The PDK used here is ASAP7 with modified .lib files: the timing, capacitance and power values were changed, while the .lef, .gds and wire RC files are unchanged. All results below are for the modified .lib, and differ from what the original PDK gives.

**src/rtl/zsy_cnt_disp.sv**
```systemverilog
// Loadable BCD up/down counter with compare-reload terminal value,
// plus a multiplexed 7-segment scanner that shows the count one digit at a time.
module zsy_cnt_disp #(
    parameter int DIGITS   = 2,
    parameter int SCAN_DIV = 4
) (
    input  logic                  CP,
    input  logic                  MR,
    input  logic                  LD,
    input  logic                  CE,
    input  logic                  DIR,
    input  logic [4*DIGITS-1:0]   Dn,
    input  logic [4*DIGITS-1:0]   DataB,
    output logic [4*DIGITS-1:0]   Q,
    output logic                  TC,
    output logic [7:0]            Seg,
    output logic [DIGITS-1:0]     Dig
);

    localparam int PW = (SCAN_DIV > 1) ? $clog2(SCAN_DIV) : 1;
    localparam int IW = (DIGITS > 1) ? $clog2(DIGITS) : 1;

    logic [4*DIGITS-1:0] r_q;
    logic [PW-1:0]       r_pre;
    logic [IW-1:0]       r_idx;
    logic [DIGITS-1:0]   r_dig;
    logic [7:0]          r_seg;

    logic [4*DIGITS-1:0] w_next;
    logic                w_match;
    logic [3:0]          w_digval;
    logic [DIGITS-1:0]   w_dig_oh;

    // Digits of 9 and above (including non-BCD) roll to 0 and pass the carry on.
    function automatic logic [4*DIGITS-1:0] bcd_up(input logic [4*DIGITS-1:0] v);
        logic [4*DIGITS-1:0] r;
        logic                c;
        logic [3:0]          d;
        r = v;
        c = 1'b1;
        for (int k = 0; k < DIGITS; k++) begin
            d = v[4*k +: 4];
            if (c) begin
                if (d >= 4'd9) begin
                    r[4*k +: 4] = 4'd0;
                end else begin
                    r[4*k +: 4] = d + 4'd1;
                    c = 1'b0;
                end
            end
        end
        return r;
    endfunction

    // Only a zero digit borrows; non-BCD digits simply step down by one.
    function automatic logic [4*DIGITS-1:0] bcd_dn(input logic [4*DIGITS-1:0] v);
        logic [4*DIGITS-1:0] r;
        logic                b;
        logic [3:0]          d;
        r = v;
        b = 1'b1;
        for (int k = 0; k < DIGITS; k++) begin
            d = v[4*k +: 4];
            if (b) begin
                if (d == 4'd0) begin
                    r[4*k +: 4] = 4'd9;
                end else begin
                    r[4*k +: 4] = d - 4'd1;
                    b = 1'b0;
                end
            end
        end
        return r;
    endfunction

    function automatic logic [7:0] seg_decode(input logic [3:0] d);
        case (d)
            4'd0:    return 8'h3F;
            4'd1:    return 8'h06;
            4'd2:    return 8'h5B;
            4'd3:    return 8'h4F;
            4'd4:    return 8'h66;
            4'd5:    return 8'h6D;
            4'd6:    return 8'h7D;
            4'd7:    return 8'h07;
            4'd8:    return 8'h7F;
            4'd9:    return 8'h6F;
            default: return 8'h00;
        endcase
    endfunction

    assign w_match = (r_q == DataB);

    always_comb begin
        w_next = r_q;
        if (LD) begin
            w_next = Dn;
        end else if (CE) begin
            if (w_match)  w_next = Dn;
            else if (DIR) w_next = bcd_up(r_q);
            else          w_next = bcd_dn(r_q);
        end
    end

    always_comb begin
        w_digval = 4'd0;
        w_dig_oh = '0;
        for (int k = 0; k < DIGITS; k++) begin
            if (r_idx == IW'(k)) begin
                w_digval    = r_q[4*k +: 4];
                w_dig_oh[k] = 1'b1;
            end
        end
    end

    always_ff @(posedge CP or posedge MR) begin
        if (MR) begin
            r_q   <= '0;
            r_pre <= '0;
            r_idx <= '0;
            r_dig <= DIGITS'(1);
            r_seg <= 8'h3F;
        end else begin
            r_q   <= w_next;
            r_dig <= w_dig_oh;
            r_seg <= seg_decode(w_digval);
            if (r_pre == PW'(SCAN_DIV - 1)) begin
                r_pre <= '0;
                r_idx <= (r_idx == IW'(DIGITS - 1)) ? '0 : r_idx + IW'(1);
            end else begin
                r_pre <= r_pre + PW'(1);
            end
        end
    end

    assign Q   = r_q;
    assign TC  = CE & ~LD & w_match;
    assign Seg = r_seg;
    assign Dig = r_dig;

endmodule

```
**config.mk**
```make
export PLATFORM = asap7
export DESIGN_NAME = zsy_cnt_disp
export DESIGN_NICKNAME = d
export VERILOG_FILES = /design/src/rtl/zsy_cnt_disp.sv
export SDC_FILE = /design/constraint.sdc
export NUM_CORES = 1
export LEC_CHECK = 0
export BUFFER_PORTS_ARGS = -buffer_cell BUFx2_ASAP7_75t_R
export CORE_UTILIZATION = 45
export CORNER = WC
export DETAILED_ROUTE_END_ITERATION = 8
export PLACE_DENSITY = 0.75
export SYNTH_ARGS = -nofsm -noshare
export SYNTH_HDL_FRONTEND = slang
export SYNTH_SLANG_ARGS = --single-unit
export WC_NLDM_LIB_FILES = /design/modified/asap7sc7p5t_AO_RVT_SS_nldm_211120.lib /design/modified/asap7sc7p5t_INVBUF_RVT_SS_nldm_220122.lib /design/modified/asap7sc7p5t_OA_RVT_SS_nldm_211120.lib /design/modified/asap7sc7p5t_SIMPLE_RVT_SS_nldm_211120.lib /design/modified/asap7sc7p5t_SEQ_RVT_SS_nldm_220123.lib
```
**constraint.sdc**
```tcl
# times in ps, capacitances in fF
create_clock -name CP -period 1000 [get_ports CP]
set_input_delay 50 -clock CP [delete_from_list [all_inputs] [get_ports CP]]
set_output_delay 50 -clock CP [all_outputs]
set_load 1 [all_outputs]
```
**asap7_excerpts/config.mk**
```make
# Excerpt of asap7/config.mk
# A value set with ?= is a default, which the design's own settings replace.
export DONT_USE_CELLS          = *x1p*_ASAP7* *xp*_ASAP7*
export DONT_USE_CELLS          += SDF* ICG*
export PLACE_DENSITY ?= 0.60
export MIN_ROUTING_LAYER       ?= M2
export MIN_CLK_ROUTING_LAYER   ?= M4
export MAX_ROUTING_LAYER       ?= M7
```
**asap7_excerpts/tech.lef**
```lef
# Excerpt of asap7/lef/asap7_tech_1x_201209.lef
LAYER M1
  TYPE ROUTING ;
  DIRECTION VERTICAL ;
  PITCH 0.036 ;
  WIDTH 0.018 ;
END M1
LAYER M2
  TYPE ROUTING ;
  DIRECTION HORIZONTAL ;
  WIDTH 0.018 ;
  PITCH 0.045 0.036 ;
END M2
LAYER M3
  TYPE ROUTING ;
  DIRECTION VERTICAL ;
  PITCH 0.036 ;
  WIDTH 0.018 ;
END M3
LAYER M4
  TYPE ROUTING ;
  DIRECTION HORIZONTAL ;
  PITCH 0.048 ;
  WIDTH 0.024 ;
END M4
LAYER M5
  TYPE ROUTING ;
  DIRECTION VERTICAL ;
  PITCH 0.048 ;
  WIDTH 0.024 ;
END M5
LAYER M6
  TYPE ROUTING ;
  DIRECTION HORIZONTAL ;
  PITCH 0.064 ;
  WIDTH 0.032 ;
END M6
LAYER M7
  TYPE ROUTING ;
  DIRECTION VERTICAL ;
  PITCH 0.064 ;
  WIDTH 0.032 ;
  TYPE ROUTING ;
  DIRECTION VERTICAL ;
END M7
# Excerpt of asap7/lef/asap7sc7p5t_28_R_1x_220121a.lef
SITE asap7sc7p5t
  CLASS CORE ;
  SIZE 0.054 BY 0.270 ;
END asap7sc7p5t
```
**asap7_excerpts/setRC.tcl**
```tcl
# Excerpt of asap7/setRC.tcl
# kohm/um and fF/um, for estimates until the routed wires are extracted.
set_layer_rc -layer M2 -resistance 4.62311E-02 -capacitance 1.84542E-01
set_layer_rc -layer M3 -resistance 3.63251E-02 -capacitance 1.53955E-01
set_layer_rc -layer M4 -resistance 2.03083E-02 -capacitance 1.89434E-01
set_layer_rc -layer M5 -resistance 1.93005E-02 -capacitance 1.71593E-01
set_layer_rc -layer M6 -resistance 1.18619E-02 -capacitance 1.76146E-01
set_layer_rc -layer M7 -resistance 1.25311E-02 -capacitance 1.47030E-01
set_wire_rc -signal -resistance 3.23151E-02 -capacitance 1.73323E-01
set_wire_rc -clock -resistance 5.13971E-02 -capacitance 1.44549E-01
```
**asap7_excerpts/modified/cells.lib**
```liberty
/* modified .lib (not the original values) */
/* Excerpt of the modified library that the flow read. Cells: for some kinds of gate, the type with
   the most total area after synthesis of the first run. Some cells of the worst setup path after
   synthesis of the first run are included. Some of that path's arcs have their delay table, with
   only the index points near the path's slews and loads. Of an arc's conditions, only those that
   set its delay on the path are kept. The other tables are samples, cut to their first index
   points. Units and nominal conditions, the same in each file, are given once. Other cells,
   attributes and tables are omitted. */
/* /design/modified/asap7sc7p5t_AO_RVT_SS_nldm_211120.lib (modified) */
library (asap7sc7p5t_AO_RVT_SS_nldm_211120) {
  delay_model : table_lookup;
  capacitive_load_unit (1,ff);
  leakage_power_unit : "1pW";
  time_unit : "1ps";
  voltage_unit : "1V";
  nom_voltage : 0.63;
  lu_table_template (delay_template_7x7_x1) {
    variable_1 : input_net_transition;
    variable_2 : total_output_net_capacitance;
  }
  cell (AO221x1_ASAP7_75t_R) {
    area : 0.1458;
    leakage_power () {
      value : 1645.81;
    }
    pin (Y) {
      direction : output;
      function : "(A1 * A2) + (B1 * B2) + (C)";
      max_capacitance : 46.08;
      timing () {
        related_pin : "A2";
        timing_sense : positive_unate;
        timing_type : combinational;
        when : "(A1 * !B1 * !B2 * !C)";
        cell_rise (delay_template_7x7_x1) {
          index_1 ("20, 40");
          index_2 ("0.72, 1.44");
          values ( \
            "34.3035, 39.2051", \
            "38.6394, 43.5277" \
          );
        }
      }
    }
    pin (A1) {
      direction : input;
      capacitance : 0.371582;
      rise_capacitance : 0.369171;
      fall_capacitance : 0.371582;
    }
    pin (A2) {
      direction : input;
      capacitance : 0.343968;
      rise_capacitance : 0.343195;
      fall_capacitance : 0.343968;
    }
    pin (B1) {
      direction : input;
      capacitance : 0.411108;
      rise_capacitance : 0.411013;
      fall_capacitance : 0.411108;
    }
    pin (B2) {
      direction : input;
      capacitance : 0.383402;
      rise_capacitance : 0.383402;
      fall_capacitance : 0.379924;
    }
    pin (C) {
      direction : input;
      capacitance : 0.380711;
      rise_capacitance : 0.377149;
      fall_capacitance : 0.380711;
    }
  }
}
/* /design/modified/asap7sc7p5t_INVBUF_RVT_SS_nldm_220122.lib (modified) */
library (asap7sc7p5t_INVBUF_RVT_SS_nldm_211120) {
  lu_table_template (delay_template_7x7_x1) {
    variable_1 : input_net_transition;
    variable_2 : total_output_net_capacitance;
  }
  power_lut_template (power_template_7x7_x1) {
    variable_1 : input_transition_time;
    variable_2 : total_output_net_capacitance;
  }
  cell (BUFx2_ASAP7_75t_R) {
    area : 0.0729;
    leakage_power () {
      value : 1829.32;
    }
    pin (Y) {
      direction : output;
      function : "A";
      max_capacitance : 92.16;
      timing () {
        related_pin : "A";
        timing_sense : positive_unate;
        timing_type : combinational;
        cell_rise (delay_template_7x7_x1) {
          index_1 ("10, 20, 40");
          index_2 ("1.44, 2.88, 5.76");
          values ( \
            "19.4651, 23.4029, 30.4782", \
            "22.1238, 26.0261, 33.1815", \
            "27.1595, 31.077, 38.2391" \
          );
        }
      }
    }
    pin (A) {
      direction : input;
      capacitance : 0.450785;
      rise_capacitance : 0.450785;
      fall_capacitance : 0.450674;
    }
  }
  cell (INVx1_ASAP7_75t_R) {
    area : 0.04374;
    leakage_power () {
      value : 353.579;
    }
    pin (Y) {
      direction : output;
      function : "!A";
      max_capacitance : 46.08;
      timing () {
        related_pin : "A";
        timing_sense : negative_unate;
        timing_type : combinational;
        cell_rise (delay_template_7x7_x1) {
          index_1 ("5, 10, 20");
          index_2 ("0.72, 1.44");
          values ( \
            "7.84946, 11.5524", \
            "9.24735, 12.9758", \
            "12.0159, 15.8228" \
          );
        }
      }
      internal_power () {
        related_pin : "A";
        rise_power (power_template_7x7_x1) {
          index_1 ("5, 10, 20");
          index_2 ("0.72, 1.44");
          values ( \
            "0.133271, 0.135328", \
            "0.129461, 0.132394", \
            "0.125096, 0.127123" \
          );
        }
      }
    }
    pin (A) {
      direction : input;
      capacitance : 0.549828;
      rise_capacitance : 0.549828;
      fall_capacitance : 0.549206;
    }
  }
}
/* /design/modified/asap7sc7p5t_OA_RVT_SS_nldm_211120.lib (modified) */
library (asap7sc7p5t_OA_RVT_SS_nldm_211120) {
  lu_table_template (delay_template_7x7_x1) {
    variable_1 : input_net_transition;
    variable_2 : total_output_net_capacitance;
  }
  cell (OA211x2_ASAP7_75t_R) {
    area : 0.11664;
    leakage_power () {
      value : 1503.96;
    }
    pin (Y) {
      direction : output;
      function : "(A1 * B * C) + (A2 * B * C)";
      max_capacitance : 92.16;
      timing () {
        related_pin : "A1";
        timing_sense : positive_unate;
        timing_type : combinational;
        cell_rise (delay_template_7x7_x1) {
          index_1 ("5, 10, 20");
          index_2 ("1.44, 2.88, 5.76");
          values ( \
            "30.2671, 35.4867, 44.2239", \
            "31.3771, 36.5839, 45.3317", \
            "33.7462, 38.9682, 47.7006" \
          );
        }
      }
    }
    pin (A1) {
      direction : input;
      capacitance : 0.452518;
      rise_capacitance : 0.450054;
      fall_capacitance : 0.452518;
    }
    pin (A2) {
      direction : input;
      capacitance : 0.481403;
      rise_capacitance : 0.481403;
      fall_capacitance : 0.480953;
    }
    pin (B) {
      direction : input;
      capacitance : 0.364942;
      rise_capacitance : 0.364942;
      fall_capacitance : 0.359935;
    }
    pin (C) {
      direction : input;
      capacitance : 0.375156;
      rise_capacitance : 0.375156;
      fall_capacitance : 0.368269;
    }
  }
}
/* /design/modified/asap7sc7p5t_SIMPLE_RVT_SS_nldm_211120.lib (modified) */
library (asap7sc7p5t_SIMPLE_RVT_SS_nldm_211120) {
  lu_table_template (delay_template_7x7_x1) {
    variable_1 : input_net_transition;
    variable_2 : total_output_net_capacitance;
  }
  power_lut_template (power_template_7x7_x1) {
    variable_1 : input_transition_time;
    variable_2 : total_output_net_capacitance;
  }
  cell (AND2x2_ASAP7_75t_R) {
    area : 0.08748;
    leakage_power () {
      value : 1445.41;
    }
    pin (Y) {
      direction : output;
      function : "(A * B)";
      max_capacitance : 92.16;
    }
    pin (A) {
      direction : input;
      capacitance : 0.425121;
      rise_capacitance : 0.425121;
      fall_capacitance : 0.415296;
    }
    pin (B) {
      direction : input;
      capacitance : 0.465869;
      rise_capacitance : 0.465394;
      fall_capacitance : 0.465869;
    }
  }
  cell (AND3x4_ASAP7_75t_R) {
    area : 0.20412;
    pin (Y) {
      direction : output;
      function : "(A * B * C)";
      max_capacitance : 184.32;
      timing () {
        related_pin : "A";
        timing_sense : positive_unate;
        timing_type : combinational;
        cell_rise (delay_template_7x7_x1) {
          index_1 ("20, 40");
          index_2 ("2.88, 5.76");
          values ( \
            "43.5546, 50.5808", \
            "50.2701, 57.3302" \
          );
        }
      }
    }
    pin (A) {
      direction : input;
      capacitance : 0.883168;
      rise_capacitance : 0.882726;
      fall_capacitance : 0.883168;
    }
    pin (B) {
      direction : input;
      capacitance : 0.843258;
      rise_capacitance : 0.843258;
      fall_capacitance : 0.812009;
    }
    pin (C) {
      direction : input;
      capacitance : 0.873526;
      rise_capacitance : 0.873526;
      fall_capacitance : 0.840316;
    }
  }
  cell (NAND2x1_ASAP7_75t_R) {
    area : 0.08748;
    leakage_power () {
      value : 611.94;
    }
    pin (Y) {
      direction : output;
      function : "(!A) + (!B)";
      max_capacitance : 46.08;
      timing () {
        related_pin : "A";
        timing_sense : negative_unate;
        timing_type : combinational;
        cell_rise (delay_template_7x7_x1) {
          index_1 ("5, 10");
          index_2 ("0.72, 1.44, 2.88");
          values ( \
            "12.5298, 16.5029, 24.2816", \
            "13.9062, 17.9133, 25.7243" \
          );
        }
      }
    }
    pin (A) {
      direction : input;
      capacitance : 1.10063;
      rise_capacitance : 1.10063;
      fall_capacitance : 1.06198;
    }
    pin (B) {
      direction : input;
      capacitance : 1.10009;
      rise_capacitance : 1.09998;
      fall_capacitance : 1.10009;
    }
  }
  cell (NOR2x1_ASAP7_75t_R) {
    area : 0.08748;
    leakage_power () {
      value : 973.822;
    }
    pin (Y) {
      direction : output;
      function : "(!A * !B)";
      max_capacitance : 46.08;
      timing () {
        related_pin : "A";
        timing_sense : negative_unate;
        timing_type : combinational;
        cell_rise (delay_template_7x7_x1) {
          index_1 ("5, 10");
          index_2 ("0.72, 1.44");
          values ( \
            "10.598, 14.132", \
            "11.8384, 15.3987" \
          );
        }
      }
    }
    pin (A) {
      direction : input;
      capacitance : 0.883793;
      rise_capacitance : 0.858306;
      fall_capacitance : 0.883793;
    }
    pin (B) {
      direction : input;
      capacitance : 0.898315;
      rise_capacitance : 0.898315;
      fall_capacitance : 0.896695;
    }
  }
  cell (OR2x2_ASAP7_75t_R) {
    area : 0.08748;
    leakage_power () {
      value : 1499.89;
    }
    pin (Y) {
      direction : output;
      function : "(A) + (B)";
      max_capacitance : 92.16;
      timing () {
        related_pin : "A";
        timing_sense : positive_unate;
        timing_type : combinational;
        cell_rise (delay_template_7x7_x1) {
          index_1 ("5, 10, 20");
          index_2 ("1.44, 2.88, 5.76");
          values ( \
            "27.5649, 33.1718, 43.32", \
            "29.5547, 35.1564, 45.3364", \
            "33.325, 38.9122, 49.0678" \
          );
        }
      }
    }
    pin (A) {
      direction : input;
      capacitance : 0.539259;
      rise_capacitance : 0.529693;
      fall_capacitance : 0.539259;
    }
    pin (B) {
      direction : input;
      capacitance : 0.554976;
      rise_capacitance : 0.554976;
      fall_capacitance : 0.553829;
    }
  }
  cell (TIEHIx1_ASAP7_75t_R) {
    area : 0.04374;
    leakage_power () {
      value : 0.54169;
    }
    pin (H) {
      direction : output;
      function : "1";
    }
  }
  cell (XOR2x1_ASAP7_75t_R) {
    area : 0.17496;
    pin (Y) {
      direction : output;
      function : "(A * !B) + (!A * B)";
      max_capacitance : 46.08;
      timing () {
        related_pin : "A";
        timing_sense : negative_unate;
        timing_type : combinational;
        when : "B";
        cell_rise (delay_template_7x7_x1) {
          index_1 ("5, 10, 20");
          index_2 ("0.72, 1.44");
          values ( \
            "12.9048, 16.8355", \
            "14.0174, 17.959", \
            "16.0267, 19.9613" \
          );
        }
      }
    }
    pin (A) {
      direction : input;
      capacitance : 1.66094;
      rise_capacitance : 1.66094;
      fall_capacitance : 1.6417;
    }
    pin (B) {
      direction : input;
      capacitance : 1.67002;
      rise_capacitance : 1.67002;
      fall_capacitance : 1.61527;
    }
  }
  cell (XOR2x2_ASAP7_75t_R) {
    area : 0.16038;
    leakage_power () {
      value : 3225.7;
    }
    pin (Y) {
      direction : output;
      function : "(A * !B) + (!A * B)";
      max_capacitance : 92.16;
      internal_power () {
        related_pin : "B";
        when : "!A";
        rise_power (power_template_7x7_x1) {
          index_1 ("5, 10");
          index_2 ("1.44, 2.88");
          values ( \
            "0.183148, 0.18875", \
            "0.182024, 0.1874" \
          );
        }
      }
    }
    pin (A) {
      direction : input;
      capacitance : 0.999761;
      rise_capacitance : 0.924538;
      fall_capacitance : 0.999761;
    }
    pin (B) {
      direction : input;
      capacitance : 1.06336;
      rise_capacitance : 1.06336;
      fall_capacitance : 1.05392;
    }
  }
}
/* /design/modified/asap7sc7p5t_SEQ_RVT_SS_nldm_220123.lib (modified) */
library (asap7sc7p5t_SEQ_RVT_SS_nldm_220123) {
  lu_table_template (delay_template_7x7) {
    variable_1 : input_net_transition;
    variable_2 : total_output_net_capacitance;
  }
  power_lut_template (passive_power_template_7x1) {
    variable_1 : input_transition_time;
  }
  cell (DFFASRHQNx1_ASAP7_75t_R) {
    area : 0.37908;
    leakage_power () {
      value : 4044.43;
    }
    pin (QN) {
      direction : output;
      function : "IQN";
      max_capacitance : 46.08;
      timing () {
        related_pin : "CLK";
        timing_sense : non_unate;
        timing_type : rising_edge;
        cell_fall (delay_template_7x7) {
          index_1 ("5, 10, 20");
          index_2 ("0.72, 1.44, 2.88, 5.76");
          values ( \
            "77.9349, 87.0074, 100.777, 120.711", \
            "79.7121, 88.8051, 102.578, 122.497", \
            "83.3026, 92.3728, 106.15, 126.079" \
          );
        }
      }
    }
    pin (CLK) {
      direction : input;
      capacitance : 0.507759;
      rise_capacitance : 0.507759;
      fall_capacitance : 0.507073;
      internal_power () {
        when : "(!D * !RESETN * !SETN * !QN)";
        rise_power (passive_power_template_7x1) {
          index_1 ("5, 10, 20");
          values ( \
            "0.212268, 0.210696, 0.208206" \
          );
        }
      }
    }
    pin (D) {
      direction : input;
      capacitance : 0.617539;
      rise_capacitance : 0.617539;
      fall_capacitance : 0.610381;
    }
    pin (RESETN) {
      direction : input;
      capacitance : 0.823709;
      rise_capacitance : 0.823709;
      fall_capacitance : 0.820247;
    }
    pin (SETN) {
      direction : input;
      capacitance : 1.2009;
      rise_capacitance : 1.2009;
      fall_capacitance : 1.2003;
    }
    ff (IQN,IQNN) {
      clear : "!SETN";
      clocked_on : "CLK";
      next_state : "!D";
      preset : "!RESETN";
    }
  }
}
```
Results with the modified .lib:
# After elaboration in Yosys (flattened, before gate mapping)
# Memory sizes are Yosys's and may differ from the RTL's. A register that Yosys moved wholly into a read port is not among the register bits.
# Index checks and enable logic that the tools add are counted.
# op_classes
n_addsub	6
bitwise	3
eq_ne	3
muxes	25
n_reduce_logical	5
magnitude_cmp	2
# op_table
operator	count
$mux 8	4
$mux 4	7
$mux 1	13
$add 4x1->4 const B	2
$eq 8x8->1	1
$ge 4x4->1 const B	2
$logic_not 4->1	2
$sub 4x1->4 const B	2
$ne 4x2->1 const B	1
$reduce_bool 4->1	1
$reduce_and 3->1	1
$add 2x1->2 const B	1
$and 1x1->1	2
$eq 2x2->1 const B	1
$mux 2	1
$reduce_bool 2->1	1
$add 1x1->1 const B	1
$not 1->1	1
# word_totals
word_cells	51
ff_bits	21
inputBits	21
memories	1
romBits	112
out_inout_bits	19
# memory_table
name	depth	word_bits	read_ports	rd_clocked_by_memory_dff	write_ports	line	rtl
(name not given)	16	7	1	1	0	77	case (d)

# Depth between registers and ports, before layout
# Gate-level depths: netlist of the first run.
# depth
ltp_word	11
mapped_depth	8
ltp_nobuf	5

# Worst setup path after synthesis of the first run
# Ideal clock, no wire load.
# synth_timing
path_type	reg-to-reg
from	reg r_q[3] (netlist: Q[3])
to	reg r_q[6] (netlist: Q[6])
n_path_buf	2
setup_slack_ps	641.9
stages_incl_launch_ff	8
setup_ps	31.6
arrival_ps	326.5
cell_sequence	DFFASRHQNx1 -> BUFx12f -> XOR2x1 -> AND4x2 -> AND3x4 -> AO21x2 -> AO221x1 -> BUFx2
# synth_via
elab_chain_len	8
elab_cells_between_ends	19
classes_between	order compare: 1; eq/ne: 2; mux: 13; reduce/logical: 3
# synth_rtl
element	line	rtl
start: declaration	23	logic [4*DIGITS-1:0] r_q;
start signal: assignment	124	r_q <= w_next;
$ge 4x4->1 or $logic_not 4->1 (tied branches)	44, 65	
$mux 1 (on tied branches)	44, 65	
$mux 1	100	else if (DIR) w_next = bcd_up(r_q);
$mux 1	99	if (w_match) w_next = Dn;
$mux 1	98	end else if (CE) begin
$mux 1	96	if (LD) begin
$ne 4x2->1 (no line) or $reduce_bool 4->1 (tied branches)	--	
$reduce_and 3->1 (no line)	--	
# Parallel ways exist; a longest one is shown, timed or not. The select of a mux whose other input is x is not followed.
# A chain may end at the register's enable or synchronous reset.

# Final worst setup path of the first run
# layout_timing
from	reg r_q[3] (netlist: Q[3])
to	out TC
# layout_via
elab_chain_len	2
# layout_rtl
element	line	rtl
$eq 8x8->1	92	assign w_match = (r_q == DataB);
$and 1x1->1	137	assign TC = CE & ~LD & w_match;
end: declaration	15	output logic TC,
# Every way passes these cells.

# Cells and area after synthesis of the first run, for the excerpt's cell types
# synth_cell_usage
lib_cell	count	total_area_um2
DFFASRHQNx1	20	7.582
XOR2x2	8	1.283
INVx1	22	0.962
NAND2x1	11	0.962
OR2x2	11	0.962
AND2x2	10	0.875
OA211x2	7	0.816
BUFx2	11	0.802
AO221x1	5	0.729
XOR2x1	4	0.700
NOR2x1	7	0.612
AND3x4	1	0.204
TIEHIx1	1	0.044
other types (29)	71	8.384
total	189	24.917

# Worst setup path after synthesis of the first run, arc by arc
# Ideal clock, no wire load.
# synth_launch
path_type	reg-to-reg
launch_clk_at_ps	0.0
# synth_arcs
lib_cell	arc	edge_in_out	input_transition_ps	fanout	output_load_fF	arc_delay_ps	out_arrival_ps
DFFASRHQNx1	CLK to QN	rise to fall	0.0	1	1.94	89.9	89.9
BUFx12f	A to Y	fall to fall	48.6	10	8.33	29.3	119.3
XOR2x1	A to Y	fall to rise	12.0	1	0.50	13.2	132.5
AND4x2	D to Y	rise to rise	16.7	2	2.32	63.3	195.8
AND3x4	A to Y	rise to rise	35.0	4	2.42	47.5	243.3
AO21x2	A2 to Y	rise to rise	22.3	5	2.38	32.0	275.3
AO221x1	A2 to Y	rise to rise	20.9	1	0.45	32.7	308.0
BUFx2	A to Y	rise to rise	14.8	1	0.62	18.5	326.5
# synth_path_end
arrival_ps	326.5
t_required_ps	968.4
setup_slack_ps	641.9

Results with the modified .lib:
==> metrics.txt, run 1 <==
# TYPE chip_impl_metric gauge
chip_impl_metric{name="io-pin-count",unit=""} 40
chip_impl_info{name="worst_r2r_startpoint",value="Q[2]$_DFFE_PP0P_"} 1
chip_impl_info{name="min-delay-path-class",value="primary input to flop"} 1
chip_impl_metric{name="max_stage_delay",unit="ps"} 153
chip_impl_metric{name="initial_core_util",unit="%"} 46.2
chip_impl_metric{name="drt_drc_violations_left",unit=""} 0
chip_impl_info{name="worstSetupEndpointType",value="output port"} 1
chip_impl_metric{name="drv_slew",unit=""} 0
chip_impl_metric{name="synth-async-reset-ratio",unit="%"} 100
chip_impl_metric{name="insertedDiodeCount",unit=""} 0
chip_impl_metric{name="routedWlPerCell",unit="um"} 1.56
chip_impl_info{name="cts-root-buf",value="BUFx2_ASAP7_75t_R"} 1
chip_impl_metric{name="vias",unit=""} 1739
chip_impl_metric{name="drt_wl_total",unit="um"} 441
chip_impl_metric{name="cts_max_path_buffers",unit=""} 2
chip_impl_info{name="crit_path_start_kind",value="flop"} 1
chip_impl_metric{name="fill_cell_total_of_the_finished_layout",unit=""} 292
chip_impl_metric{name="yosys_register_bits",unit=""} 20
chip_impl_info{name="library_cell_contributing_the_largest_single_delay_on_the_critical_path",value="DFFASRHQNx1_ASAP7_75t_R"} 1
chip_impl_metric{name="hold_path_cell_cnt",unit=""} 2
chip_impl_info{name="worst_hold_startpoint",value="Dn[0]"} 1
chip_impl_metric{name="setup-violations-final",unit=""} 0
chip_impl_info{name="whs_endpoint",value="Q[0]$_DFFE_PP0P_"} 1
chip_impl_metric{name="fmax",unit="MHz"} 2130
chip_impl_info{name="synth_area_leader_cell",value="DFFASRHQNx1_ASAP7_75t_R"} 1
chip_impl_metric{name="count_of_input_and_output_buffers",unit=""} 38
chip_impl_info{name="crit_path_cell_trace",value="XOR2x1 -> AND4x2 -> AND3x4 -> AND2x2 -> BUFx2"} 1
chip_impl_metric{name="synth-warning-count",unit=""} 1
chip_impl_metric{name="cts.clk_slew.worst_paths",unit="ps"} 47
chip_impl_info{name="status",value="finished, final reports clean"} 1
chip_impl_metric{name="timing.critical_path.fanout_max",unit=""} 10
chip_impl_info{name="synthTopCellsByArea",value="DFFASRHQNx1_ASAP7_75t_R (30%), XOR2x2_ASAP7_75t_R (5.1%), INVx1_ASAP7_75t_R (3.9%)"} 1
chip_impl_metric{name="worst_slew_pin_slew",unit="ps"} 271
chip_impl_metric{name="cts_max_level",unit=""} 1
chip_impl_metric{name="max_cap_violations",unit=""} 0
chip_impl_metric{name="final_worst_setup_slack",unit="ps"} 531
chip_impl_metric{name="post-route-cell-area",unit="um2"} 28.1
chip_impl_metric{name="place.gp.congestion",unit=""} 0.558
chip_impl_metric{name="worst_hold_slack",unit="ps"} 9.51
chip_impl_metric{name="detailedPlacementHpwl",unit="um"} 350
chip_impl_info{name="post_synth_most_frequent_cells",value="INVx1_ASAP7_75t_R (22), DFFASRHQNx1_ASAP7_75t_R (20), BUFx2_ASAP7_75t_R (11), NAND2x1_ASAP7_75t_R (11), OR2x2_ASAP7_75t_R (11)"} 1
chip_impl_metric{name="global_route.usage.total",unit="%"} 6.42
chip_impl_metric{name="ant_nets",unit=""} 0
chip_impl_metric{name="cts_hold_buf",unit=""} 0
chip_impl_info{name="timing.setup.critical_path_class",value="flop to output port"} 1
chip_impl_metric{name="routed_via_density",unit=""} 6.14
chip_impl_metric{name="r2r_setup_slack",unit="ps"} 590
chip_impl_metric{name="synth_top_area_share",unit="%"} 30.4
chip_impl_metric{name="floorplan.rows",unit=""} 27
chip_impl_metric{name="syn_avg_cell_area",unit="um2"} 0.132
chip_impl_metric{name="first_global_vias",unit=""} 1620
chip_impl_metric{name="grt_max_degree",unit=""} 21
chip_impl_metric{name="floorplan.die_area",unit="um2"} 89.1
chip_impl_metric{name="final_sum_of_negative_setup_slack",unit="ps"} 0
chip_impl_metric{name="static-leakage-power",unit="nW"} 217
chip_impl_metric{name="synthToLayoutAreaGrowth",unit="%"} 12.9
chip_impl_metric{name="fin_crit_sh",unit="%"} 46.9
chip_impl_info{name="synth_ff_type",value="DFFASRHQNx1_ASAP7_75t_R"} 1
chip_impl_metric{name="postCtsSetupBuffers",unit=""} 0
chip_impl_metric{name="globalRoute.totalOverflow",unit=""} 0
chip_impl_metric{name="cp_data_required_time",unit="ps"} 950
chip_impl_metric{name="r2r.worst_path.cells",unit=""} 5
chip_impl_metric{name="netlist_instances",unit=""} 189
chip_impl_metric{name="synth_cell_types",unit=""} 42
chip_impl_metric{name="cts_bufs_inserted",unit=""} 3
chip_impl_metric{name="post_synth_design_cell_area",unit="um2"} 24.9
chip_impl_metric{name="global_route_wire_length_before_repair",unit="um"} 738
chip_impl_metric{name="pwr_density_cell",unit="nW/um2"} 2260
chip_impl_metric{name="floorplan.die.height",unit="um"} 9.44
chip_impl_metric{name="clock_sink_count",unit=""} 20
chip_impl_metric{name="slew_headroom",unit="%"} 15.5
chip_impl_metric{name="floorplan.core_area",unit="um2"} 53.9
chip_impl_info{name="synthMostInstantiatedCell",value="INVx1_ASAP7_75t_R"} 1
chip_impl_metric{name="hold_violations",unit=""} 0
chip_impl_metric{name="finalNetCount",unit=""} 251
chip_impl_metric{name="finalClockSkew",unit="ps"} 4.26
chip_impl_info{name="clock_tree_from_tritoncts",value="built"} 1
chip_impl_metric{name="ctsResizeCount",unit=""} 0
chip_impl_metric{name="arrival",unit="ps"} 419
chip_impl_metric{name="final_layout_size_suffix_gt1_share",unit="%"} 45.9
chip_impl_metric{name="die-width",unit="um"} 9.44
chip_impl_metric{name="placed_cell_area",unit="um2"} 27.8
chip_impl_metric{name="synth_seq_area_share",unit="%"} 30.4
chip_impl_metric{name="clock_latency",unit="ps"} 53
chip_impl_metric{name="iteration_0_drc_count_of_the_detailed_router",unit=""} 71
chip_impl_info{name="setup_repair_after_global_routing_missed_its_margin",value="false"} 1
chip_impl_metric{name="place_worst_setup_slack",unit="ps"} 594
chip_impl_metric{name="fin_crit",unit="ps"} 469
chip_impl_metric{name="first_pass_iters",unit=""} 2
chip_impl_info{name="timing.rr.end",value="Seg[6]$_DFF_PP0_"} 1
chip_impl_metric{name="max-vdd-ir-drop",unit="mV"} 0.608
[state kept, by name (all words and copies together) (netlist names)]
| signal | count |
|---|---|
| Q | 8 |
| Seg | 7 |
| Dig | 2 |
| r_pre | 2 |
| r_idx | 1 |
[report_power, final]
| group | internal, W | leakage [nW] | switching [W] |
|---|---|---|---|
| logic | 0.0000198 | 165 | 0.0000112 |
| clock network | 0.00000372 | 3.45 | 0.00000682 |
| registers | 0.0000180 | 48.6 | 0.00000371 |
[layout by cell type (no fill, tap or decap), types with 2 or more instances in the layout]
cell	netlist	final
OAI22x1_ASAP7_75t_R	2	2
DFFASRHQNx1_ASAP7_75t_R	20	20
XOR2x2_ASAP7_75t_R	8	8
BUFx2_ASAP7_75t_R	11	41
AOI221x1_ASAP7_75t_R	2	2
AND3x1_ASAP7_75t_R	7	7
AO221x1_ASAP7_75t_R	5	5
AO22x1_ASAP7_75t_R	2	2
OA21x2_ASAP7_75t_R	7	7
TIEHIx1_ASAP7_75t_R	1	20
AND4x2_ASAP7_75t_R	3	3
AO21x1_ASAP7_75t_R	8	8
AND2x2_ASAP7_75t_R	10	10
OR3x1_ASAP7_75t_R	6	6
XOR2x1_ASAP7_75t_R	4	4
OR2x2_ASAP7_75t_R	11	11
OA211x2_ASAP7_75t_R	7	7
XNOR2x2_ASAP7_75t_R	2	2
NAND2x1_ASAP7_75t_R	11	11
OR4x1_ASAP7_75t_R	2	2
NOR2x1_ASAP7_75t_R	7	7
INVx2_ASAP7_75t_R	4	4
OA222x2_ASAP7_75t_R	3	3
INVx1_ASAP7_75t_R	22	22
[critical path: cells and delay by family (launching register included)]
family / cells / cell delay [ps]
flip-flops: 1 / 153
buffers and inverters: 1 / 20
AND/OR/NAND/NOR: 3 / 148
XOR/XNOR: 1 / 46
[cell type report]
class | instances | area [um2] | area share (%)
clock buffers | 3 | 0.219 | 0.777
inverters | 26 | 1.20 | 4.25
well taps | 54 | 1.57 | 5.60
flip-flops and latches | 20 | 7.58 | 26.9
tie cells | 21 | 0.919 | 3.26
repair buffers | 38 | 2.77 | 9.84
multi-input cells | 120 | 13.8 | 49.0
clock inverters | 1 | 0.0875 | 0.311
[per-layer routing]
layer / global-route usage [%] / up-vias / wire length (um)
M7: 0 / - / 0
M6: 0 / 0 / 0
M5: 2.85 / 2 / 20
M4: 2.08 / 22 / 43
M3: 12.0 / 91 / 207
M2: 14.6 / 942 / 168
M1: - / 682 / -
[worst max-delay path by stage]
stage / start / slack [ps] / to / cells after the start
after detailed placement: Q[2]$_DFFE_PP0P_ / 594 / Seg[6]$_DFF_PP0_ / 5
after global placement: Q[2]$_DFFE_PP0P_ / 600 / Seg[6]$_DFF_PP0_ / 5
after global routing: Q[2]$_DFFE_PP0P_ / 516 / TC / 5
after CTS: Q[3]$_DFFE_PP0P_ / 530 / TC / 5
final: Q[3]$_DFFE_PP0P_ / 531 / TC / 5
after floorplan: Q[3]$_DFFE_PP0P_ / 642 / Q[6]$_DFFE_PP0P_ / 7
[logic make-up (layout without fill, tap and decap cells)]
kind of cell | count (synthesis) | count (layout) | share of synthesized area (%)
compound gates | 44 | 44 | 22.7
flops | 20 | 20 | 30.4
buf+inv | 47 | 68 | 13.9
simple gates | 62 | 62 | 23.4
xor+xnor | 14 | 14 | 9.25
other cells | 2 | 21 | 0.351
[per-stage QoR]
step                      util [%]  std cells   power, W
final                         52.2        283  0.0000635
after floorplan                  -        208  0.0000518
after detailed placement      51.6        279  0.0000534
after CTS                     52.2        283  0.0000637
after global placement        51.6        279  0.0000533
after global routing          52.2        283  0.0000658
(Power assumes the default switching activity.)
==> inputs of run 2 (changes only) <==
clock period = 465 ps   (was 1000 ps; I/O delays follow)
Results with the modified .lib:
==> metrics.txt, run 2 (synthesis gave the netlist of run 1 again) <==
# TYPE chip_impl_metric gauge
chip_impl_metric{name="routedWlPerCell",unit="um"} 1.45
chip_impl_metric{name="max_cap_violations",unit=""} 0
chip_impl_info{name="crit_path_start_kind",value="flop"} 1
chip_impl_metric{name="first_pass_iters",unit=""} 4
chip_impl_metric{name="floorplan.die_area",unit="um2"} 89.1
chip_impl_metric{name="cts_max_level",unit=""} 1
chip_impl_metric{name="worst_slew_pin_slew",unit="ps"} 258
chip_impl_metric{name="final_cells",unit=""} 295
chip_impl_info{name="worst_r2r_startpoint",value="r_idx$_DFFE_PP0P_"} 1
chip_impl_info{name="timing.setup.critical_path_class",value="flop to output port"} 1
chip_impl_metric{name="r2r.worst_path.cells",unit=""} 5
chip_impl_metric{name="cp_data_required_time",unit="ps"} 442
chip_impl_metric{name="worst_hold_slack",unit="ps"} 3.71
chip_impl_metric{name="io-pin-count",unit=""} 40
chip_impl_metric{name="timing.critical_path.fanout_max",unit=""} 8
chip_impl_info{name="worstSetupEndpointType",value="output port"} 1
chip_impl_metric{name="grt_max_degree",unit=""} 21
chip_impl_metric{name="arrival",unit="ps"} 387
chip_impl_metric{name="combinationalPowerShare",unit="%"} 54.5
chip_impl_info{name="cp_common_cell",value="AND2x2_ASAP7_75t_R"} 1
chip_impl_metric{name="die-width",unit="um"} 9.44
chip_impl_metric{name="hold_path_cell_cnt",unit=""} 3
chip_impl_metric{name="global_route_wire_length_before_repair",unit="um"} 710
chip_impl_metric{name="pwr_density_cell",unit="nW/um2"} 4780
chip_impl_metric{name="route.m3.wl",unit="um"} 208
chip_impl_metric{name="hold_violations",unit=""} 0
chip_impl_metric{name="detailedPlacementHpwl",unit="um"} 345
chip_impl_metric{name="place.gp.congestion",unit=""} 0.525
chip_impl_info{name="crit_path_cell_trace",value="XOR2x2 -> AND2x2 -> AND3x4 -> AND2x2 -> BUFx2"} 1
chip_impl_metric{name="routed_via_density",unit=""} 6.15
chip_impl_metric{name="final_layout_size_suffix_gt1_share",unit="%"} 48.5
chip_impl_metric{name="power.share.switching",unit="%"} 33.3
chip_impl_metric{name="clock_sink_count",unit=""} 20
chip_impl_metric{name="numPlacedInstances",unit=""} 286
chip_impl_metric{name="dr_wl_m4",unit="um"} 54
chip_impl_metric{name="finalClockSkew",unit="ps"} 5.44
chip_impl_metric{name="clock_power_share",unit="%"} 15.6
chip_impl_metric{name="intPower",unit="W"} 0.0000926
chip_impl_metric{name="floorplan.core_area",unit="um2"} 53.9
chip_impl_metric{name="drt_wl_total",unit="um"} 427
chip_impl_metric{name="count_of_input_and_output_buffers",unit=""} 38
chip_impl_metric{name="iteration_0_drc_count_of_the_detailed_router",unit=""} 33
chip_impl_metric{name="drv_slew",unit=""} 0
chip_impl_metric{name="clock_latency",unit="ps"} 52
chip_impl_info{name="setup.worst_path.start",value="Q[0]$_DFFE_PP0P_"} 1
chip_impl_metric{name="synthToLayoutAreaGrowth",unit="%"} 16.9
chip_impl_info{name="crit_end",value="TC"} 1
chip_impl_metric{name="cts.clk_slew.worst_paths",unit="ps"} 45
chip_impl_metric{name="max-vdd-ir-drop",unit="mV"} 1.35
chip_impl_info{name="setup_repair_after_global_routing_missed_its_margin",value="false"} 1
chip_impl_metric{name="static-leakage-power",unit="nW"} 232
chip_impl_metric{name="cts_bufs_inserted",unit=""} 3
chip_impl_metric{name="vias",unit=""} 1813
chip_impl_info{name="status",value="finished, final reports clean"} 1
chip_impl_metric{name="final_sum_of_negative_setup_slack",unit="ps"} 0
chip_impl_metric{name="globalRoute.totalOverflow",unit=""} 0
chip_impl_metric{name="initial_core_util",unit="%"} 46.2
chip_impl_info{name="most-common-layout-cells",value="BUFx2_ASAP7_75t_R (46), INVx1_ASAP7_75t_R (22), DFFASRHQNx1_ASAP7_75t_R (20), TIEHIx1_ASAP7_75t_R (20)"} 1
chip_impl_metric{name="insertedDiodeCount",unit=""} 0
chip_impl_metric{name="p_seq_share",unit="%"} 29.9
chip_impl_metric{name="max_stage_delay",unit="ps"} 139
chip_impl_metric{name="m2_length",unit="um"} 146
chip_impl_metric{name="p_switching",unit="W"} 0.0000463
chip_impl_metric{name="setup-violations-final",unit=""} 0
chip_impl_metric{name="fill_cell_total_of_the_finished_layout",unit=""} 298
chip_impl_metric{name="fin_crit_sh",unit="%"} 88.3
chip_impl_metric{name="finalNetCount",unit=""} 263
chip_impl_metric{name="r2r_setup_slack",unit="ps"} 68
chip_impl_metric{name="place_worst_setup_slack",unit="ps"} 67.9
chip_impl_info{name="library_cell_contributing_the_largest_single_delay_on_the_critical_path",value="DFFASRHQNx1_ASAP7_75t_R"} 1
chip_impl_metric{name="final_worst_setup_slack",unit="ps"} 54.6
chip_impl_metric{name="fin_crit",unit="ps"} 410
chip_impl_metric{name="global_route.usage.total",unit="%"} 6.13
chip_impl_metric{name="cts_max_path_buffers",unit=""} 2
chip_impl_metric{name="floorplan.die.height",unit="um"} 9.44
chip_impl_info{name="min-delay-path-class",value="primary input to flop"} 1
chip_impl_metric{name="drt_drc_violations_left",unit=""} 0
chip_impl_info{name="maxUsedRoutingLayer",value="M5"} 1
chip_impl_metric{name="ant_nets",unit=""} 0
chip_impl_info{name="cts-root-buf",value="BUFx2_ASAP7_75t_R"} 1
chip_impl_metric{name="floorplan.rows",unit=""} 27
chip_impl_info{name="timing.rr.end",value="Seg[6]$_DFF_PP0_"} 1
chip_impl_metric{name="first_global_vias",unit=""} 1647
chip_impl_metric{name="fmax",unit="MHz"} 2440
chip_impl_info{name="final_common_cell",value="BUFx2_ASAP7_75t_R"} 1
chip_impl_metric{name="largest_register_ff_count",unit=""} 8
chip_impl_metric{name="slew_headroom",unit="%"} 19.3
chip_impl_info{name="clock_tree_from_tritoncts",value="built"} 1
==> run 2: cell count changes in the layout (fill, tap and decap cells not counted), sizes merged <==
cell,previous run,this run
BUF,41,53
==> run 2: routing by layer <==
| layer | GRT usage [%] | vias up |
|---|---|---|
| M5 | 2.13 | 0 |
| M7 | 0 | - |
| M6 | 0 | 0 |
| M1 | - | 705 |
| M4 | 1.99 | 21 |
| M2 | 14.0 | 959 |
| M3 | 11.8 | 128 |
==> run 2: critical path: cells and delay by family, from the launching register on <==
kind	cells	cell delay [ps]
DFF	1	139
and+or+nand+nor	3	123
xor gates and xnor gates	1	51
buffers and inverters	1	21
==> run 2: final cells by class <==
type	count	area [um2]	share of cell area, %
flip-flops and latches	20	7.58	26.0
multi-input cells	120	13.8	47.4
repair buffers	50	3.75	12.9
inverters	26	1.20	4.11
tie cells	21	0.919	3.15
well taps	54	1.57	5.41
clock buffers	3	0.219	0.751
clock inverters	1	0.0875	0.300
==> run 2: power by group through the flow <==
| stage | logic (W) | registers (W) | clock network, W |
|---|---|---|---|
| finish | 0.0000758 | 0.0000416 | 0.0000218 |
| global route | 0.0000789 | 0.0000419 | 0.0000237 |
| CTS | 0.0000760 | 0.0000416 | 0.0000220 |
| detailed placement | 0.0000752 | 0.0000426 | 0 |
| global placement | 0.0000749 | 0.0000425 | 0 |
| floorplan | 0.0000697 | 0.0000415 | 0 |
==> run 2: how the worst min path moves through the flow <==
stage | slack (ps) | end | start
6_report | 4 | Q[4]$_DFFE_PP0P_ | LD
5_1_grt | 3 | Q[0]$_DFFE_PP0P_ | Dn[0]
4_1_cts | 3 | Q[4]$_DFFE_PP0P_ | LD
3_5_place_dp | 52 | Q[4]$_DFFE_PP0P_ | Dn[4]
3_3_place_gp | 52 | Q[4]$_DFFE_PP0P_ | Dn[4]
2_1_floorplan | 30 | Q[4]$_DFFE_PP0P_ | Dn[4]
==> run 2: stage by stage <==
stage                     util (%)  total power, W  area [um2]
after floorplan                  -        0.000111        25.7
after global placement        52.7        0.000117        28.4
after detailed placement      52.7        0.000118        28.4
after CTS                     54.0        0.000140        29.1
after global routing          54.0        0.000144        29.1
final                         54.0        0.000139        29.1
==> run 2: repair_timing <==
item                      CTS  global route
hold endpoints to repair    5             0
setup buffers               0             0
hold buffers                5             0
resized for setup           0             0
==> inputs of run 3 (changes only) <==
==> constraint.sdc (replaced) <==
# times in ps, capacitances in fF
create_clock -name CP -period 465 [get_ports CP]
set_input_delay 69.75 -clock CP [delete_from_list [all_inputs] [get_ports CP]]
set_output_delay 69.75 -clock CP [all_outputs]
set_load 1 [all_outputs]
Results with the modified .lib:
==> metrics.txt, run 3 (synthesis gave the netlist of run 1 again) <==
# TYPE chip_impl_metric gauge
chip_impl_info{name="worst_hold_startpoint",value="Dn[4]"} 1
chip_impl_metric{name="crit_cells",unit=""} 5
chip_impl_metric{name="worstPathBufferInverterCount",unit=""} 1
chip_impl_metric{name="routedWlPerCell",unit="um"} 1.45
chip_impl_info{name="setup_repair_after_global_routing_missed_its_margin",value="false"} 1
chip_impl_metric{name="count_of_input_and_output_buffers",unit=""} 38
chip_impl_metric{name="max-vdd-ir-drop",unit="mV"} 1.21
chip_impl_info{name="final_common_cell",value="BUFx2_ASAP7_75t_R"} 1
chip_impl_metric{name="static-leakage-power",unit="nW"} 234
chip_impl_metric{name="arrival",unit="ps"} 377
chip_impl_metric{name="synthToLayoutAreaGrowth",unit="%"} 16.6
chip_impl_metric{name="drv_slew",unit=""} 0
chip_impl_info{name="library_cell_contributing_the_largest_single_delay_on_the_critical_path",value="DFFASRHQNx1_ASAP7_75t_R"} 1
chip_impl_metric{name="place.gp.congestion",unit=""} 0.548
chip_impl_info{name="worst_r2r_startpoint",value="Q[2]$_DFFE_PP0P_"} 1
chip_impl_info{name="most-common-layout-cells",value="BUFx2_ASAP7_75t_R (41), INVx1_ASAP7_75t_R (22), DFFASRHQNx1_ASAP7_75t_R (20), TIEHIx1_ASAP7_75t_R (20)"} 1
chip_impl_metric{name="initial_core_util",unit="%"} 46.2
chip_impl_metric{name="finalClockSkew",unit="ps"} 4.74
chip_impl_info{name="crit_family",value="flip-flops"} 1
chip_impl_metric{name="finalNetCount",unit=""} 260
chip_impl_info{name="min-delay-path-class",value="primary input to flop"} 1
chip_impl_metric{name="timing.critical_path.fanout_max",unit=""} 8
chip_impl_metric{name="pwr_density_cell",unit="nW/um2"} 5010
chip_impl_metric{name="final_layout_size_suffix_gt1_share",unit="%"} 47.9
chip_impl_metric{name="io-pin-count",unit=""} 40
chip_impl_metric{name="globalRoute.totalOverflow",unit=""} 0
chip_impl_info{name="cp_common_cell",value="AND2x2_ASAP7_75t_R"} 1
chip_impl_info{name="cts-root-buf",value="BUFx2_ASAP7_75t_R"} 1
chip_impl_metric{name="insertedDiodeCount",unit=""} 0
chip_impl_metric{name="floorplan.rows",unit=""} 27
chip_impl_metric{name="floorplan.die.height",unit="um"} 9.44
chip_impl_info{name="crit_path_cell_trace",value="XOR2x2 -> AND2x2 -> AND3x4 -> AND2x2 -> BUFx2"} 1
chip_impl_metric{name="detailedPlacementHpwl",unit="um"} 348
chip_impl_metric{name="clock_latency",unit="ps"} 50
chip_impl_metric{name="fin_crit_sh",unit="%"} 96.2
chip_impl_metric{name="final_sum_of_negative_setup_slack",unit="ps"} 0
chip_impl_metric{name="fin_crit",unit="ps"} 447
chip_impl_metric{name="setup-violations-final",unit=""} 0
chip_impl_metric{name="drt_wl_total",unit="um"} 422
chip_impl_metric{name="iteration_0_drc_count_of_the_detailed_router",unit=""} 12
chip_impl_metric{name="ant_nets",unit=""} 0
chip_impl_info{name="timing.rr.end",value="Seg[6]$_DFF_PP0_"} 1
chip_impl_metric{name="die-width",unit="um"} 9.44
chip_impl_metric{name="global_route.usage.total",unit="%"} 5.88
chip_impl_metric{name="first_pass_iters",unit=""} 3
chip_impl_metric{name="cts_max_level",unit=""} 1
chip_impl_info{name="setup.worst_path.start",value="Q[0]$_DFFE_PP0P_"} 1
chip_impl_metric{name="first_global_vias",unit=""} 1609
chip_impl_metric{name="floorplan.die_area",unit="um2"} 89.1
chip_impl_metric{name="drt_drc_violations_left",unit=""} 0
chip_impl_metric{name="fin_util",unit="%"} 53.9
chip_impl_metric{name="max_cap_violations",unit=""} 0
chip_impl_metric{name="clock_sink_count",unit=""} 20
chip_impl_metric{name="fmax",unit="MHz"} 2240
chip_impl_info{name="crit_end",value="TC"} 1
chip_impl_metric{name="cts_max_path_buffers",unit=""} 2
chip_impl_metric{name="worst_slew_pin_slew",unit="ps"} 258
chip_impl_metric{name="floorplan.core_area",unit="um2"} 53.9
chip_impl_metric{name="fill_cell_total_of_the_finished_layout",unit=""} 284
chip_impl_metric{name="largest_register_ff_count",unit=""} 8
chip_impl_info{name="worstSetupEndpointType",value="output port"} 1
chip_impl_info{name="crit_path_start_kind",value="flop"} 1
chip_impl_metric{name="cts.clk_slew.worst_paths",unit="ps"} 41
chip_impl_metric{name="cts_bufs_inserted",unit=""} 3
chip_impl_metric{name="cp_data_required_time",unit="ps"} 395
chip_impl_metric{name="routed_via_density",unit=""} 6.05
chip_impl_metric{name="r2r.worst_path.cells",unit=""} 6
chip_impl_metric{name="global_route_wire_length_before_repair",unit="um"} 698
chip_impl_metric{name="hold_violations",unit=""} 0
chip_impl_info{name="status",value="finished, final reports clean"} 1
chip_impl_metric{name="max_stage_delay",unit="ps"} 135
chip_impl_info{name="clock_tree_from_tritoncts",value="built"} 1
chip_impl_metric{name="grt_max_degree",unit=""} 21
chip_impl_metric{name="vias",unit=""} 1766
chip_impl_metric{name="slew_headroom",unit="%"} 19.2
chip_impl_info{name="timing.setup.critical_path_class",value="flop to output port"} 1
chip_impl_metric{name="cts_hold_buf",unit=""} 0
chip_impl_metric{name="r2r_setup_slack",unit="ps"} 84
run 3: changes by cell type in the layout (fill, tap and decap cells not counted), sizes merged:
cell,change
INV,-1
BUF,-2
run 3: final cells by class:
class	instances	area, um2	share of cell area, %
Clock buffer	4	0.423	1.46
Sequential cell	20	7.58	26.1
Tap cell	54	1.57	5.42
Inverter	26	1.20	4.12
Timing Repair Buffer	47	3.56	12.2
Multi-Input combinational cell	120	13.8	47.5
Tie cell	21	0.919	3.16
run 3: worst min-delay path by stage:
stage                         end  slack, ps  cells after the start
6_report         Q[4]$_DFFE_PP0P_         36                      3
5_1_grt          Q[0]$_DFFE_PP0P_         34                      2
4_1_cts          Q[4]$_DFFE_PP0P_         34                      3
3_5_place_dp   r_pre[0]$_DFF_PP0_         84                      0
3_3_place_gp   r_pre[0]$_DFF_PP0_         82                      0
2_1_floorplan    Dig[0]$_DFF_PP1_         66                      0
run 3: per-layer routing:
layer	wire length, um	vias to the layer above	track usage [%]	part of all wire [%]
M1	-	701	-	-
M3	201	106	11.4	48
M7	0	-	0	0
M2	154	940	13.5	36
M4	48	19	1.90	11
M6	0	0	0	0
M5	17	0	1.79	4.0
run 3: worst register-to-register path: stages (launching register included):
cell and delay, ps:
DFFASRHQNx1_ASAP7_75t_R 108, BUFx3_ASAP7_75t_R 39, AND2x2_ASAP7_75t_R 37, AO21x1_ASAP7_75t_R 53, NAND2x2_ASAP7_75t_R 39, OR2x2_ASAP7_75t_R 40, AND3x1_ASAP7_75t_R 38
run 3: per-stage QoR:
step                      total power [W]  std cells  hold WS [ps]  setup slack, ps  instance area, um2
after floorplan                  0.000111        208          65.9              107                25.7
after global placement           0.000117        286          81.9             77.4                28.4
after detailed placement         0.000117        286          83.7             71.3                28.4
after CTS                        0.000146        290          34.1             6.86                28.9
after global routing             0.000151        292          33.5             10.1                29.0
final                            0.000146        292          35.5             17.8                29.0
run 3: repair_timing:
action | CTS | global route
resized for setup | 0 | 0
setup endpoints to repair | 0 | 1
setup buffers | 0 | 2
run 3: power by group:
part           switching (W)  internal, W
Clock              0.0000127    0.0000158
Sequential        0.00000283    0.0000387
Combinational      0.0000295    0.0000458
Total              0.0000450     0.000100
